`config.mk`:
```
export PLATFORM = asap7
export DESIGN_NAME = vga_ctrl
export DESIGN_NICKNAME = d
export VERILOG_FILES = /design/src/rtl/vga_ctrl.sv
export SDC_FILE = /design/constraint.sdc
export NUM_CORES = 1
export LEC_CHECK = 0
export BUFFER_PORTS_ARGS = -buffer_cell BUFx3_ASAP7_75t_R
export CAP_MARGIN = 20
export CORE_UTILIZATION = 25
export CORNER = BC
export CTS_CLUSTER_SIZE = 16
export DETAILED_ROUTE_END_ITERATION = 16
export PLACE_DENSITY = 0.54
export SETUP_SLACK_MARGIN = 15.0
export SYNTH_ARGS = -nofsm -noshare
export SYNTH_HDL_FRONTEND = slang
export SYNTH_SLANG_ARGS = --single-unit
```
`constraint.sdc`:
```
# times in ps, capacitances in fF
create_clock -name clk -period 240 [get_ports clk]
set_input_delay 12 -clock clk [delete_from_list [all_inputs] [get_ports clk]]
set_output_delay 12 -clock clk [all_outputs]
set_load 0.5 [all_outputs]
```
`src/rtl/vga_ctrl.sv`:
```
// vga_ctrl: 640x480@60 VGA timing generator. Issues the imemory read address
// and registers colour/syncs one pixel period behind it so all pins stay aligned.
module vga_ctrl #(
    parameter int CLK_DIV = 4,
    parameter int H_VIS   = 640,
    parameter int H_FP    = 16,
    parameter int H_SYNC  = 96,
    parameter int H_BP    = 48,
    parameter int V_VIS   = 480,
    parameter int V_FP    = 10,
    parameter int V_SYNC  = 2,
    parameter int V_BP    = 33
) (
    input  logic        clk,
    input  logic        rst,
    input  logic        en,
    output logic [9:0]  pixel_x,
    output logic [9:0]  pixel_y,
    input  logic [11:0] rgb_in,
    output logic [3:0]  vga_r,
    output logic [3:0]  vga_g,
    output logic [3:0]  vga_b,
    output logic        hsync,
    output logic        vsync,
    output logic        video_on,
    output logic        frame_start
);

    localparam int DW = (CLK_DIV > 1) ? $clog2(CLK_DIV) : 1;
    localparam logic [DW-1:0] DIV_LAST = DW'(CLK_DIV - 1);

    localparam logic [9:0] H_VIS_C = 10'(H_VIS);
    localparam logic [9:0] H_LAST  = 10'(H_VIS + H_FP + H_SYNC + H_BP - 1);
    localparam logic [9:0] HS_BEG  = 10'(H_VIS + H_FP);
    localparam logic [9:0] HS_END  = 10'(H_VIS + H_FP + H_SYNC - 1);
    localparam logic [9:0] V_VIS_C = 10'(V_VIS);
    localparam logic [9:0] V_LAST  = 10'(V_VIS + V_FP + V_SYNC + V_BP - 1);
    localparam logic [9:0] VS_BEG  = 10'(V_VIS + V_FP);
    localparam logic [9:0] VS_END  = 10'(V_VIS + V_FP + V_SYNC - 1);

    logic [DW-1:0] div;
    logic [9:0]    h;
    logic [9:0]    v;
    logic          run;
    logic [11:0]   colour;
    logic          tick;
    logic          h_last;
    logic          v_last;
    logic          visible;
    logic          in_hs;
    logic          in_vs;

    always_comb begin
        tick    = (div == DIV_LAST);
        h_last  = (h == H_LAST);
        v_last  = (v == V_LAST);
        visible = (h < H_VIS_C) && (v < V_VIS_C);
        in_hs   = (h >= HS_BEG) && (h <= HS_END);
        in_vs   = (v >= VS_BEG) && (v <= VS_END);
    end

    // Address comes straight off the counter flops; only the visible mux follows.
    assign pixel_x = visible ? h : '0;
    assign pixel_y = visible ? v : '0;

    always_ff @(posedge clk or negedge rst) begin
        if (!rst) begin
            div <= '0;
            h   <= '0;
            v   <= '0;
        end else if (!en) begin
            div <= '0;
            h   <= '0;
            v   <= '0;
        end else if (tick) begin
            div <= '0;
            if (h_last) begin
                h <= '0;
                v <= v_last ? '0 : v + 10'd1;
            end else begin
                h <= h + 10'd1;
            end
        end else begin
            div <= div + DW'(1);
        end
    end

    // Output stage samples pre-increment counters, so pins lag the address by one pixel.
    always_ff @(posedge clk or negedge rst) begin
        if (!rst) begin
            run         <= 1'b0;
            colour      <= '0;
            video_on    <= 1'b0;
            hsync       <= 1'b1;
            vsync       <= 1'b1;
            frame_start <= 1'b0;
        end else if (!en) begin
            run         <= 1'b0;
            colour      <= '0;
            video_on    <= 1'b0;
            hsync       <= 1'b1;
            vsync       <= 1'b1;
            frame_start <= 1'b0;
        end else begin
            run         <= 1'b1;
            frame_start <= ~run | (tick & h_last & v_last);
            if (tick) begin
                video_on <= visible;
                colour   <= visible ? rgb_in : '0;
                hsync    <= ~in_hs;
                vsync    <= ~in_vs;
            end
        end
    end

    assign vga_r = colour[11:8];
    assign vga_g = colour[7:4];
    assign vga_b = colour[3:0];

endmodule

```
`asap7_excerpts/config.mk`:
```
# Excerpt of asap7/config.mk
# The design's config.mk overrides what is set with ?=.
export DONT_USE_CELLS          = *x1p*_ASAP7* *xp*_ASAP7*
export DONT_USE_CELLS          += SDF* ICG*
export IO_PLACER_H             ?= M4
export IO_PLACER_V             ?= M5
export PLACE_DENSITY ?= 0.60
export MIN_ROUTING_LAYER       ?= M2
export MIN_CLK_ROUTING_LAYER   ?= M4
export MAX_ROUTING_LAYER       ?= M7
```
`asap7_excerpts/tech.lef`:
```
# Excerpt of asap7/lef/asap7_tech_1x_201209.lef
LAYER M2
  TYPE ROUTING ;
  DIRECTION HORIZONTAL ;
  WIDTH 0.018 ;
  PITCH 0.045 0.036 ;
END M2
LAYER M3
  TYPE ROUTING ;
  DIRECTION VERTICAL ;
  PITCH 0.036 ;
  WIDTH 0.018 ;
END M3
LAYER M4
  TYPE ROUTING ;
  DIRECTION HORIZONTAL ;
  PITCH 0.048 ;
  WIDTH 0.024 ;
END M4
LAYER M5
  TYPE ROUTING ;
  DIRECTION VERTICAL ;
  PITCH 0.048 ;
  WIDTH 0.024 ;
END M5
LAYER M6
  TYPE ROUTING ;
  DIRECTION HORIZONTAL ;
  PITCH 0.064 ;
  WIDTH 0.032 ;
END M6
LAYER M7
  TYPE ROUTING ;
  DIRECTION VERTICAL ;
  PITCH 0.064 ;
  WIDTH 0.032 ;
  TYPE ROUTING ;
  DIRECTION VERTICAL ;
END M7
# Excerpt of asap7/lef/asap7sc7p5t_28_R_1x_220121a.lef
SITE asap7sc7p5t
  CLASS CORE ;
  SIZE 0.054 BY 0.270 ;
END asap7sc7p5t
```
`asap7_excerpts/setRC.tcl`:
```
# Excerpt of asap7/setRC.tcl
# kohm/um and fF/um, for estimates until the routed wires are extracted.
set_layer_rc -layer M2 -resistance 4.62311E-02 -capacitance 1.84542E-01
set_layer_rc -layer M3 -resistance 3.63251E-02 -capacitance 1.53955E-01
set_layer_rc -layer M4 -resistance 2.03083E-02 -capacitance 1.89434E-01
set_layer_rc -layer M5 -resistance 1.93005E-02 -capacitance 1.71593E-01
set_layer_rc -layer M6 -resistance 1.18619E-02 -capacitance 1.76146E-01
set_layer_rc -layer M7 -resistance 1.25311E-02 -capacitance 1.47030E-01
set_wire_rc -signal -resistance 3.23151E-02 -capacitance 1.73323E-01
set_wire_rc -clock -resistance 5.13971E-02 -capacitance 1.44549E-01
```
`asap7_excerpts/cells.lib`:
```
/* An excerpt, not the whole library; the values are those that the flow read. Cells: for some kinds
   of gate, the type with the most instances after synthesis (run 1). Some cells of the worst setup
   path after synthesis (run 1) are included. Some of that path's arcs have their delay table, with
   only the index points near the path's slews and loads. Further tables are examples, with their
   first few index points only. All files have the units and conditions of the first. Everything
   else is left out. */
/* asap7/lib/NLDM/asap7sc7p5t_INVBUF_RVT_FF_nldm_220122.lib.gz */
library (asap7sc7p5t_INVBUF_RVT_FF_nldm_211120) {
  delay_model : table_lookup;
  capacitive_load_unit (1,ff);
  leakage_power_unit : "1pW";
  time_unit : "1ps";
  voltage_unit : "1V";
  nom_temperature : 0;
  nom_voltage : 0.77;
  operating_conditions (PVT_0P77V_0C) {
    process : 1;
    temperature : 0;
    voltage : 0.77;
  }
  lu_table_template (delay_template_7x7_x1) {
    variable_1 : input_net_transition;
    variable_2 : total_output_net_capacitance;
  }
  cell (BUFx6f_ASAP7_75t_R) {
    area : 0.1458;
    pin (Y) {
      direction : output;
      function : "A";
      timing () {
        related_pin : "A";
        timing_sense : positive_unate;
        timing_type : combinational;
        cell_fall (delay_template_7x7_x1) {
          index_1 ("5, 10, 20");
          index_2 ("2.88, 5.76, 11.52, 23.04");
          values ( \
            "11.6621, 13.293, 16.0337, 20.8956", \
            "13.3651, 14.9841, 17.745, 22.5971", \
            "16.4406, 18.0847, 20.795, 25.6444" \
          );
        }
      }
    }
    pin (A) {
      direction : input;
      capacitance : 1.33316;
    }
  }
  cell (INVx1_ASAP7_75t_R) {
    area : 0.04374;
    leakage_power () {
      value : 32.6162;
    }
    pin (Y) {
      direction : output;
      function : "!A";
    }
    pin (A) {
      direction : input;
      capacitance : 0.683716;
    }
  }
}
/* asap7/lib/NLDM/asap7sc7p5t_SIMPLE_RVT_FF_nldm_211120.lib.gz */
library (asap7sc7p5t_SIMPLE_RVT_FF_nldm_250407) {
  lu_table_template (delay_template_7x7) {
    variable_1 : input_net_transition;
    variable_2 : total_output_net_capacitance;
  }
  power_lut_template (power_template_7x7) {
    variable_1 : input_transition_time;
    variable_2 : total_output_net_capacitance;
  }
  cell (AND2x2_ASAP7_75t_R) {
    area : 0.08748;
    pin (Y) {
      direction : output;
      function : "(A * B)";
      timing () {
        related_pin : "B";
        timing_sense : positive_unate;
        timing_type : combinational;
        cell_rise (delay_template_7x7) {
          index_1 ("5, 10");
          index_2 ("1.44, 2.88");
          values ( \
            "14.5526, 17.064", \
            "16.0074, 18.5079" \
          );
        }
      }
    }
    pin (A) {
      direction : input;
      capacitance : 0.565527;
    }
    pin (B) {
      direction : input;
      capacitance : 0.577011;
    }
  }
  cell (NOR2x1_ASAP7_75t_R) {
    area : 0.08748;
    cell_leakage_power : 45.8729;
    leakage_power () {
      value : 45.8729;
    }
    pin (Y) {
      direction : output;
      function : "(!A * !B)";
      internal_power () {
        related_pin : "B";
        rise_power (power_template_7x7) {
          index_1 ("5, 10");
          index_2 ("0.72, 1.44, 2.88");
          values ( \
            "0.582777, 0.596245, 0.607077", \
            "0.567803, 0.578972, 0.593691" \
          );
        }
      }
    }
    pin (A) {
      direction : input;
      capacitance : 1.08944;
    }
    pin (B) {
      direction : input;
      capacitance : 1.10419;
    }
  }
  cell (OR4x2_ASAP7_75t_R) {
    area : 0.11664;
    pin (Y) {
      direction : output;
      function : "(A) + (B) + (C) + (D)";
      timing () {
        related_pin : "A";
        timing_sense : positive_unate;
        timing_type : combinational;
        cell_fall (delay_template_7x7) {
          index_1 ("10, 20, 40");
          index_2 ("2.88, 5.76");
          values ( \
            "32.2239, 37.4677", \
            "34.8224, 40.0703", \
            "40.4556, 45.665" \
          );
        }
      }
    }
    pin (A) {
      direction : input;
      capacitance : 0.656953;
    }
    pin (B) {
      direction : input;
      capacitance : 0.61397;
    }
    pin (C) {
      direction : input;
      capacitance : 0.611683;
    }
    pin (D) {
      direction : input;
      capacitance : 0.629715;
    }
  }
  cell (XOR2x2_ASAP7_75t_R) {
    area : 0.16038;
    pin (Y) {
      direction : output;
      function : "(A * !B) + (!A * B)";
      timing () {
        related_pin : "B";
        timing_sense : non_unate;
        timing_type : combinational;
        cell_rise (delay_template_7x7) {
          index_1 ("10, 20, 40");
          index_2 ("1.44, 2.88, 5.76");
          values ( \
            "25.3921, 28.0178, 32.4869", \
            "28.3523, 30.9757, 35.4471", \
            "32.7811, 35.3928, 39.8584" \
          );
        }
      }
    }
    pin (A) {
      direction : input;
      capacitance : 0.995826;
    }
    pin (B) {
      direction : input;
      capacitance : 1.08174;
    }
  }
}
/* asap7/lib/NLDM/asap7sc7p5t_SEQ_RVT_FF_nldm_220123.lib */
library (asap7sc7p5t_SEQ_RVT_FF_nldm_220123) {
  lu_table_template (delay_template_7x7) {
    variable_1 : input_net_transition;
    variable_2 : total_output_net_capacitance;
  }
  power_lut_template (passive_power_template_7x1) {
    variable_1 : input_transition_time;
  }
  cell (DFFASRHQNx1_ASAP7_75t_R) {
    area : 0.37908;
    leakage_power () {
      value : 190.671;
    }
    pin (QN) {
      direction : output;
      function : "IQN";
      timing () {
        related_pin : "CLK";
        timing_sense : non_unate;
        timing_type : rising_edge;
        cell_fall (delay_template_7x7) {
          index_1 ("5, 10");
          index_2 ("2.88, 5.76");
          values ( \
            "46.7566, 56.3899", \
            "48.2945, 57.9249" \
          );
        }
      }
    }
    pin (CLK) {
      direction : input;
      capacitance : 0.503152;
      internal_power () {
        when : "(!D * !RESETN * !SETN * !QN)";
        rise_power (passive_power_template_7x1) {
          index_1 ("5, 10");
          values ( \
            "0.3345, 0.32966" \
          );
        }
      }
    }
    pin (D) {
      direction : input;
      capacitance : 0.623429;
    }
    pin (RESETN) {
      direction : input;
      capacitance : 0.802909;
    }
    pin (SETN) {
      direction : input;
      capacitance : 1.16446;
    }
    ff (IQN,IQNN) {
      clear : "!SETN";
      clocked_on : "CLK";
      next_state : "!D";
      preset : "!RESETN";
    }
  }
}
```
**The excerpt's cells in the synthesized netlist (run 1)**

Cells by type:

| cell | number | area of all instances (µm²) |
|---|---|---|
| DFFASRHQNx1 | 39 | 14.784 |
| INVx1 | 30 | 1.312 |
| NOR2x1 | 24 | 2.100 |
| AND2x2 | 9 | 0.787 |
| XOR2x2 | 5 | 0.802 |
| BUFx6f | 2 | 0.292 |
| OR4x2 | 2 | 0.233 |
| other types (23) | 96 | 9.637 |
| all cells | 207 | 29.947 |

**Cell delays on the worst setup path before layout (run 1)**

OpenSTA, ideal clock, no wires.

- Kind: register -> register
- Clock arrival at the launching flip-flop: 0.0 ps

Arcs:

| cell | timing arc | edges | input transition (ps) | load (fF) | cell delay (ps) |
|---|---|---|---|---|---|
| DFFASRHQNx1 | CLK -> QN | rise -> fall | 0.0 | 4.96 | 52.2 |
| OR4x2 | A -> Y | fall -> fall | 36.7 | 4.75 | 42.9 |
| OR3x1 | B -> Y | fall -> fall | 20.9 | 1.33 | 24.8 |
| BUFx6f | A -> Y | fall -> fall | 12.2 | 5.87 | 15.7 |
| OR5x1 | D -> Y | fall -> fall | 8.5 | 1.68 | 35.7 |
| XOR2x2 | B -> Y | fall -> rise | 16.9 | 0.58 | 25.8 |
| AND2x2 | B -> Y | rise -> rise | 6.8 | 0.62 | 13.7 |

- Arrival time: 210.8 ps
- Required time: 225.4 ps
- Slack: 14.5 ps

==> results.yml, run 1 <==
outcome:
  outcome: "completed"
placed_design:
  gp_congestion: 0.536
  hpwlAfterDp_microns: 472
  place_inst: 375
  portBuffers: 49
  preCtsSetupSlack_ps: 23.2
  placed_area_sq_um: 38.3
global_routing:
  grt-ovfl-total: 0
  top_usage_layer: "M2"
  grtUsageTotal_pct: 4.95
  use_m3_pct: 9.94
  grt_start_max_net_pins: 38
  grt_pass1_vias: 2272
  m4_usage_pct: 2.37
  use_m2_pct: 11.0
  grt_pass1_wl_mm: 1.08
die:
  fp.dieW_microns: 12.9
  dieArea_sq_um: 168
  num_rows: 40
  start_util_pct: 25.4
  ios: 51
  die_y_microns: 12.9
  core_sq_um: 118
sta:
  maxSlewHeadroom_pct: 61.2
  final.period_utilization_pct: 91.7
  rsz0062_at_grt: "false"
  slew_viol_final: 0
  setup_viol: 0
  finalWorstSetupSlack_ps: 19.9
  worstMarginPinSlew_ps: 124
  max_freq_mhz: 4540
  fin_crit_ps: 220
  holdWs_ps: 3.13
  tns_ps: 0
  hold_viol: 0
  finalClockSkew_ps: 2.46
routing:
  drtIter0Drc: 85
  antenna_left: 0
  wire_per_inst_microns: 1.57
  drc_errors: 0
  wirelength_microns: 656
  drtPass1Iterations: 3
  vias: 2343
  vias_per_cell: 5.59
setup_path:
  start_kind: "register"
  end_kind: "register"
  path_delay_family: "simple AND/OR/NAND/NOR gates"
  arrival_ps: 248
  critPathBufInv: 0
  slowest_delay_ps: 52
  path_max_fanout: 9
  crit_chain: "OR4x2 > OR3x1 > OR5x1 > XOR2x2 > AND2x2"
  timing.rr.end: "v[5]$_DFFE_PN0P_"
  slowest_stage: "DFFASRHQNx1"
  reg2reg_from: "h[2]$_DFFE_PN0P_"
  worstRegToRegCells: 5
  required_ps: 268
  crit_type: "reg2reg"
  cp.depth: 5
  r2r_setup_slack_ps: 20
finish:
  finalNonFillerCells: 419
  final_area_sq_um: 42.1
  diodes: 0
  layout.nets: 353
  n_fill_cell: 597
  drive_above_1_share_pct: 42.2
  ff_latch_area_sq_um: 14.8
  syn2layout_area_growth_pct: 40.5
  multi_input_area_sq_um: 12.8
  fin_util_pct: 35.7
synthesis:
  synth.distinct_cells: 30
  ys_seq_area_share_pct: 49.4
  ys.flop_type: "DFFASRHQNx1"
  avgSynthCellArea_sq_um: 0.145
  synth_area_leaders: "DFFASRHQNx1 49%, NOR2x1 7.0%, AO32x1 5.1%"
  yosys.area.top_type: "DFFASRHQNx1"
  synth_common_cells: "39 x DFFASRHQNx1, 30 x INVx1, 24 x NOR2x1"
  ys_warn_count: 1
  async_flop_share_pct: 100
  synthCells: 207
  syn_area_sq_um: 29.9
  yosysMostFrequentCell: "DFFASRHQNx1"
  ys_ff_latch: 39
  synth_top_area_share_pct: 49.4
min_path:
  hp-start: "rgb_in[3]"
  whs_path_depth: 4
  hold_path.class: "in2reg"
  holdPathEnd: "colour[3]$_DFFE_PN0P_"
clock_network:
  cts_root_buffer: "BUFx4"
  numCtsBuffers: 5
  clkSlewWorstSetupHoldPaths_ps: 17
  tritoncts: "done"
  cts_sinks: 39
  clk_path_buf_depth: 2
  worstSkewPairLatency_ps: 42
  htreeDepth: 2
flow_run:
  maxCapViolations: 0
power_and_ir_drop:
  p_per_area_nw_per_um2: 8960
  fin_total_pwr_mw: 0.377
  leakage_nw: 22.8
  vdd_drop_max_mv: 3.77
==> what timing repair did <==
action	in CTS	in global routing
endpoints found under the setup margin	15	2
hold endpoints to repair	57	0
setup buffers	4	1
pin swaps	0	1
resized for setup	1	0
hold buffers	31	0
==> cells by family (layout without fill, tap and decap cells) <==
group / Yosys count / count (layout) / share of synthesized area (%)
AND/OR/NAND/NOR: 81 / 81 / 25.8
buffers and inverters: 43 / 137 / 8.08
other: 2 / 40 / 0.292
XOR/XNOR: 6 / 6 / 3.21
flip-flops: 39 / 39 / 49.4
AO/OA/AOI/OAI: 36 / 36 / 13.2
==> placed cells by master (no fill, tap or decap) <==
master        n
BUFx3        68
DFFASRHQNx1  39
TIEHIx1      39
BUFx2        33
INVx1        30
NOR2x1       24
AO32x1       13
AND2x2        9
AND3x1        9
OR4x1         7
OR2x2         6
OR3x1         6
AO21x1        5
XOR2x2        5
NAND2x1       5
OA21x2        5
OA211x2       5
OAI21x1       5
BUFx4         5
AND4x1        3
OR5x1         3
AND5x1        3
OR4x2         2
AOI21x1       2
NAND3x2       1
NAND3x1       1
XNOR2x2       1
AO21x2        1
OR3x4         1
NOR3x1        1
TIELOx1       1
BUFx12        1
==> routing by layer <==
layer  share of wire, %  wire (microns)
M4                  9.8              64
M7                    0               0
M2                   39             259
M6                    0               0
M5                  1.7              11
M3                   49             321
==> tightest hold or removal path: stages <==
cell and delay [ps]:
BUFx2 10, BUFx3 11, BUFx2 12, AO32x1 13
==> layout make-up <==
type,instances,share of cell area [%]
Inverter,30,3.12
Multi-Input combinational cell,123,30.4
Sequential cell,39,35.1
Tap cell,80,5.55
Timing Repair Buffer,99,19.5
Clock buffer,8,2.11
Tie cell,40,4.16
==> worst max-delay path by stage <==
stage / slack [ps] / endpoint / from
after floorplan: 15 / v[5]$_DFFE_PN0P_ / h[0]$_DFFE_PN0P_
after global placement: 25 / v[5]$_DFFE_PN0P_ / h[2]$_DFFE_PN0P_
after detailed placement: 23 / v[5]$_DFFE_PN0P_ / h[2]$_DFFE_PN0P_
after CTS: 21 / v[5]$_DFFE_PN0P_ / h[2]$_DFFE_PN0P_
after global routing: 16 / v[5]$_DFFE_PN0P_ / h[2]$_DFFE_PN0P_
final: 20 / v[5]$_DFFE_PN0P_ / h[2]$_DFFE_PN0P_
==> power breakdown <==
group	internal [mW]	total (mW)	switching, mW	leakage (nW)
logic	0.0276	0.0566	0.0290	18.1
registers	0.150	0.153	0.00262	4.01
clock network	0.0885	0.168	0.0791	0.696
==> state kept, by name, indices dropped and copies added (netlist names) <==
register,flops
colour,12
h,10
v,10
div,2
frame_start,1
hsync,1
run,1
video_on,1
vsync,1
Note: power is estimated with default switching activity, not from simulation.
==> run 2: changes to the inputs <==
--- a/config.mk
+++ b/config.mk
@@ -11,7 +11,7 @@
 export CORNER = BC
 export CTS_CLUSTER_SIZE = 16
 export DETAILED_ROUTE_END_ITERATION = 16
-export PLACE_DENSITY = 0.54
+export PLACE_DENSITY_LB_ADDON = 0.2
 export SETUP_SLACK_MARGIN = 15.0
 export SYNTH_ARGS = -nofsm -noshare
 export SYNTH_HDL_FRONTEND = slang
==> run 2 against run 1 <==
Effect of this change: power rose by 2.5%; combinational power barely moved; global-route usage rose by 0.17 points; register-to-register slack improved by 2 ps; via count rose by 1.5%; sequential cell count did not move; design area barely moved; hold slack got worse by 0.64 ps; critical path depth did not move; routed wire length rose by 5.8%; final cell count fell by 0.48%; sequential share of layout area barely moved; critical path type unchanged; highest routed layer unchanged.
==> results.yml, run 2 (synthesis gave the netlist of run 1 again) <==
min_path:
  whs_path_depth: 4
  hp-start: "rgb_in[7]"
  holdPathEnd: "colour[7]$_DFFE_PN0P_"
  hold_path.class: "in2reg"
die:
  num_rows: 40
  dieArea_sq_um: 168
  fp.dieW_microns: 12.9
  core_sq_um: 118
  die_y_microns: 12.9
  start_util_pct: 25.4
  ios: 51
setup_path:
  timing.rr.end: "v[5]$_DFFE_PN0P_"
  path_delay_family: "simple AND/OR/NAND/NOR gates"
  crit_chain: "OR4x2 > OR3x2 > OR5x1 > XOR2x2 > AND2x2"
  required_ps: 268
  crit_type: "reg2reg"
  arrival_ps: 246
  slowest_delay_ps: 53
  path_max_fanout: 9
  r2r_setup_slack_ps: 22
  slowest_stage: "DFFASRHQNx1"
  end_kind: "register"
  critPathBufInv: 0
  worstRegToRegCells: 5
  start_kind: "register"
  reg2reg_from: "h[2]$_DFFE_PN0P_"
finish:
  largest_reg_flops: 12
  reg.largest.list: "colour: 12 flops, h: 10 flops, v: 10 flops"
  final_cell_mix: "66 x BUFx3, 39 x DFFASRHQNx1, 39 x TIEHIx1"
  drive_above_1_share_pct: 42.4
  ff_latch_area_sq_um: 14.8
  syn2layout_area_growth_pct: 40.6
  diodes: 0
  top_register: "colour"
  fin_util_pct: 35.7
  layout.nets: 352
  n_fill_cell: 575
  mostFrequentLayoutCell: "BUFx3"
  multi_input_area_sq_um: 12.8
global_routing:
  grt_pass1_wl_mm: 1.10
  use_m2_pct: 11.5
  top_usage_layer: "M2"
  m4_usage_pct: 2.35
  grt_pass1_vias: 2274
  use_m3_pct: 10.1
  grtUsageTotal_pct: 5.12
  grt_start_max_net_pins: 38
  grt-ovfl-total: 0
placed_design:
  gp_congestion: 0.538
  hpwlAfterDp_microns: 471
  portBuffers: 49
power_and_ir_drop:
  seq_power_share_pct: 39.5
  fin_total_pwr_mw: 0.386
  p_int_mw: 0.274
  pwr-share-comb_pct: 14.7
  p_sw_mw: 0.112
  vdd_drop_max_mv: 3.01
  leakage_nw: 23.0
  p_per_area_nw_per_um2: 9170
  p_sw_share_pct: 29.1
  clkPwrFrac_pct: 45.9
sta:
  max_freq_mhz: 4590
  rsz0062_at_grt: "false"
  holdWs_ps: 2.48
  finalClockSkew_ps: 2.18
  fin_crit_ps: 218
  hold_viol: 0
  final.period_utilization_pct: 90.7
  maxSlewHeadroom_pct: 61.4
  setup_viol: 0
  tns_ps: 0
  worstMarginPinSlew_ps: 124
  slew_viol_final: 0
outcome:
  outcome: "completed"
routing:
  wire_per_inst_microns: 1.66
  vias: 2379
  wirelength_microns: 694
  vias_per_cell: 5.71
  drtPass1Iterations: 4
  drtIter0Drc: 42
  drc_errors: 0
  antenna_left: 0
clock_network:
  numCtsBuffers: 5
  cts_root_buffer: "BUFx4"
  htreeDepth: 2
  clk_path_buf_depth: 2
  worstSkewPairLatency_ps: 41
  clkSlewWorstSetupHoldPaths_ps: 18
  tritoncts: "done"
  cts_sinks: 39
flow_run:
  maxCapViolations: 0
run 2: cell count changes in the layout (fill, tap and decap cells not counted), sizes merged:
cell | previous run | this run
BUF | 107 | 105
run 2: routing by layer:
metal | wire length [microns] | vias to the layer above | part of all wire [%]
M1 | - | 922 | -
M2 | 283 | 1319 | 41
M3 | 332 | 115 | 48
M4 | 63 | 23 | 9.1
M5 | 16 | 0 | 2.3
M6 | 0 | 0 | 0
M7 | 0 | - | 0
run 2: what timing repair did:
action / CTS / global route
hold buffers: 31 / 0
setup buffers: 2 / 3
endpoints found under the hold margin: 59 / 0
setup endpoints to repair: 14 / 15
resized for setup: 1 / 2
run 2: worst max path at each step:
stage | startpoint | endpoint | slack, ps | depth (start not counted)
6_report | h[2]$_DFFE_PN0P_ | v[5]$_DFFE_PN0P_ | 22 | 5
5_1_grt | v[8]$_DFFE_PN0P_ | pixel_x[2] | 15 | 5
4_1_cts | h[8]$_DFFE_PN0P_ | pixel_x[3] | 15 | 5
3_5_place_dp | h[2]$_DFFE_PN0P_ | v[5]$_DFFE_PN0P_ | 21 | 5
3_3_place_gp | h[2]$_DFFE_PN0P_ | v[5]$_DFFE_PN0P_ | 22 | 5
2_1_floorplan | h[0]$_DFFE_PN0P_ | v[5]$_DFFE_PN0P_ | 15 | 6
run 2: worst min-delay path, cell delays in order:
cell and delay (ps):
BUFx2 11, BUFx3 11, BUFx2 12, AO32x1 13
run 2: power groups by stage:
stage | sequential, mW | clock, mW | combinational (mW)
3_5_place_dp | 0.157 | 0 | 0.0451
6_report | 0.152 | 0.177 | 0.0566
3_3_place_gp | 0.157 | 0 | 0.0453
5_1_grt | 0.153 | 0.186 | 0.0601
2_1_floorplan | 0.157 | 0 | 0.0261
4_1_cts | 0.153 | 0.179 | 0.0565
run 2: cell type report:
class | instances | area share [%]
Timing Repair Buffer | 98 | 19.4
Sequential cell | 39 | 35.1
Multi-Input combinational cell | 123 | 30.4
Tie cell | 40 | 4.16
Inverter | 30 | 3.12
Tap cell | 80 | 5.54
Clock buffer | 7 | 2.18
run 2: stage by stage:
| step | worst slack [ps] | cells | area (sq um) |
|---|---|---|---|
| final | 22.2 | 417 | 42.1 |
| after global routing | 15.1 | 417 | 42.1 |
| after CTS | 15.4 | 414 | 41.8 |
| after detailed placement | 20.8 | 374 | 38.3 |
| after global placement | 22.5 | 374 | 38.3 |
| after floorplan | 15.0 | 245 | 31.6 |
==> run 3: changes to the inputs <==
--- a/config.mk
+++ b/config.mk
@@ -5,6 +5,7 @@
 export SDC_FILE = /design/constraint.sdc
 export NUM_CORES = 1
 export LEC_CHECK = 0
+export ABC_AREA = 1
 export BUFFER_PORTS_ARGS = -buffer_cell BUFx3_ASAP7_75t_R
 export CAP_MARGIN = 20
 export CORE_UTILIZATION = 25
==> run 3 against run 2 <==
Effect of this change: maximum frequency fell by 0.15%; sequential power rose by 9.9%; routed wire length rose by 12%; hold slack got worse by 1.4 ps; die area rose by 19%; power rose by 11%; critical path type is now reg2out; largest cell class is now multi-input combinational cells.
==> results.yml, run 3 <==
sta:
  tns_ps: 0
  finalClockSkew_ps: 3.08
  worstMarginPinSlew_ps: 128
  hold_viol: 0
  max_freq_mhz: 4580
  setup_viol: 0
  fin_crit_ps: 218
  rsz0062_at_grt: "false"
  maxSlewHeadroom_pct: 60.0
  final.period_utilization_pct: 90.9
  slew_viol_final: 0
setup_path:
  end_kind: "output port"
  path_max_fanout: 19
  start_kind: "register"
  slowest_stage: "DFFASRHQNx1"
  startpoint: "v[7]$_DFFE_PN0P_"
  crit_type: "reg2out"
  arrival_ps: 206
  reg2reg_from: "h[1]$_DFFE_PN0P_"
  crit_chain: "NOR2x2 > NAND3x1 > AND3x1 > BUFx6f > AND2x2 > BUFx3"
  required_ps: 228
  slowest_delay_ps: 51
synthesis:
  ys.flop_type: "DFFASRHQNx1"
  synth_area_leaders: "DFFASRHQNx1 40%, NAND2x1 10%, OAI21x1 9.2%"
  ys_warn_count: 1
  synth_common_cells: "55 x INVx1, 43 x NAND2x1, 39 x DFFASRHQNx1"
  yosysMostFrequentCell: "INVx1"
  ys_seq_area_share_pct: 40.2
  synth_top_area_share_pct: 40.2
  synthCells: 280
  async_flop_share_pct: 100
  avgSynthCellArea_sq_um: 0.131
  ys_ff_latch: 39
  syn_area_sq_um: 36.8
  yosys.area.top_type: "DFFASRHQNx1"
  synth.distinct_cells: 33
global_routing:
  grtUsageTotal_pct: 4.99
  grt_pass1_vias: 2598
  grt_start_max_net_pins: 38
  grt-ovfl-total: 0
  grt_pass1_wl_mm: 1.24
finish:
  final_cell_mix: "57 x BUFx3, 55 x INVx1, 43 x NAND2x1"
  mostFrequentLayoutCell: "BUFx3"
  drive_above_1_share_pct: 36.9
  largest_reg_flops: 12
  diodes: 0
  layout.nets: 423
  fin_util_pct: 33.8
  top_register: "colour"
  reg.largest.list: "colour: 12 flops, h: 10 flops, v: 10 flops"
  syn2layout_area_growth_pct: 32.1
routing:
  drtIter0Drc: 15
  vias_per_cell: 5.34
  wl_m3_microns: 371
  drtPass1Iterations: 2
  vias: 2652
  drc_errors: 0
  top_layer: "M5"
  antenna_left: 0
  wl_m2_microns: 335
  wirelength_microns: 777
  wl_m4_microns: 47
  wire_per_inst_microns: 1.56
min_path:
  hp-start: "rgb_in[0]"
  hold_path.class: "in2reg"
die:
  core_sq_um: 144
  fp.dieW_microns: 14.1
  start_util_pct: 25.6
  die_y_microns: 14.1
  num_rows: 44
  dieArea_sq_um: 200
  ios: 51
clock_network:
  clkSlewWorstSetupHoldPaths_ps: 20
  htreeDepth: 2
  numCtsBuffers: 5
  cts_sinks: 39
  clk_path_buf_depth: 2
  tritoncts: "done"
  worstSkewPairLatency_ps: 43
  cts_root_buffer: "BUFx4"
power_and_ir_drop:
  p_per_area_nw_per_um2: 8840
  vdd_drop_max_mv: 2.56
  leakage_nw: 25.6
  fin_total_pwr_mw: 0.429
placed_design:
  gp_congestion: 0.523
  portBuffers: 49
  hpwlAfterDp_microns: 550
flow_run:
  maxCapViolations: 0
outcome:
  outcome: "completed"
-- run 3: cell types whose count changed after synthesis, sizes merged, moves of 4 or more --
cell / change
NAND2: +42
INV: +33
OAI21: +24
AND2: +15
AO32: -13
AOI21: +11
OR4: -8
AND3: -6
OR2: -6
OR3: -6
BUF: -5
NOR3: +5
AO21: -4
-- run 3: through the flow --
step / hold WS [ps] / instances / area [sq um] / worst slack [ps]
final: 1.10 / 497 / 48.6 / 21.9
after CTS: 0.0269 / 495 / 48.4 / 15.5
after global routing: 0.437 / 497 / 48.6 / 15.9
after global placement: 24.1 / 449 / 44.6 / 48.8
after detailed placement: 24.5 / 449 / 44.6 / 46.5
after floorplan: -13.8 / 318 / 38.5 / 56.0
-- run 3: logic make-up after synthesis --
group | share of synthesized area, %
AO/OA/AOI/OAI | 16.9
buffers and inverters | 10.4
AND/OR/NAND/NOR | 30.1
flip-flops | 40.2
XOR/XNOR | 2.18
other | 0.238
-- run 3: layout make-up --
type / count / area [sq um]
fillers: 742 / 95.1
well taps: 88 / 2.57
clock buffers: 6 / 0.744
inverters: 63 / 2.95
tie cells: 40 / 1.75
multi-input cells: 168 / 18.1
repair buffers: 91 / 7.54
flip-flops and latches: 39 / 14.8
clock inverters: 2 / 0.175
-- run 3: critical path, delay by kind of cell (launching register included) --
| family | cells | cell delay [ps] |
|---|---|---|
| simple gates | 4 | 76 |
| flops | 1 | 51 |
| buf+inv | 2 | 32 |
-- run 3: final timing paths --
check	endpoint	slack [ps]	depth (start not counted)
setup / recovery	pixel_x[6]	22	6
hold / removal	colour[0]$_DFFE_PN0P_	1	5
setup reg to reg	v[5]$_DFFE_PN0P_	47	7
hold reg to reg	video_on$_DFFE_PN0P_	39	1
max in group asynchronous	colour[8]$_DFFE_PN0P_	177	5
min in group asynchronous	vsync$_DFFE_PN1P_	7	5
-- run 3: where the power goes --
part	switching [mW]	internal [mW]	leakage, nW	total (mW)
combinational	0.0474	0.0381	20.8	0.0856
sequential	0.00956	0.157	4.02	0.167
clock	0.0932	0.0838	0.739	0.177
-- run 3: timing repair --
| item | 4_1_cts | 5_1_grt |
|---|---|---|
| setup buffers | 7 | 0 |
| hold buffers | 31 | 2 |
| gates resized for setup | 0 | 3 |
| setup endpoints to repair | 19 | 19 |
| hold endpoints to repair | 56 | 2 |
-- run 3: layer usage --
layer,GRT usage [%],up-vias
M1,-,1059
M2,11.6,1469
M3,9.74,93
M4,1.74,31
M5,1.22,0
M6,0,0
M7,0,-
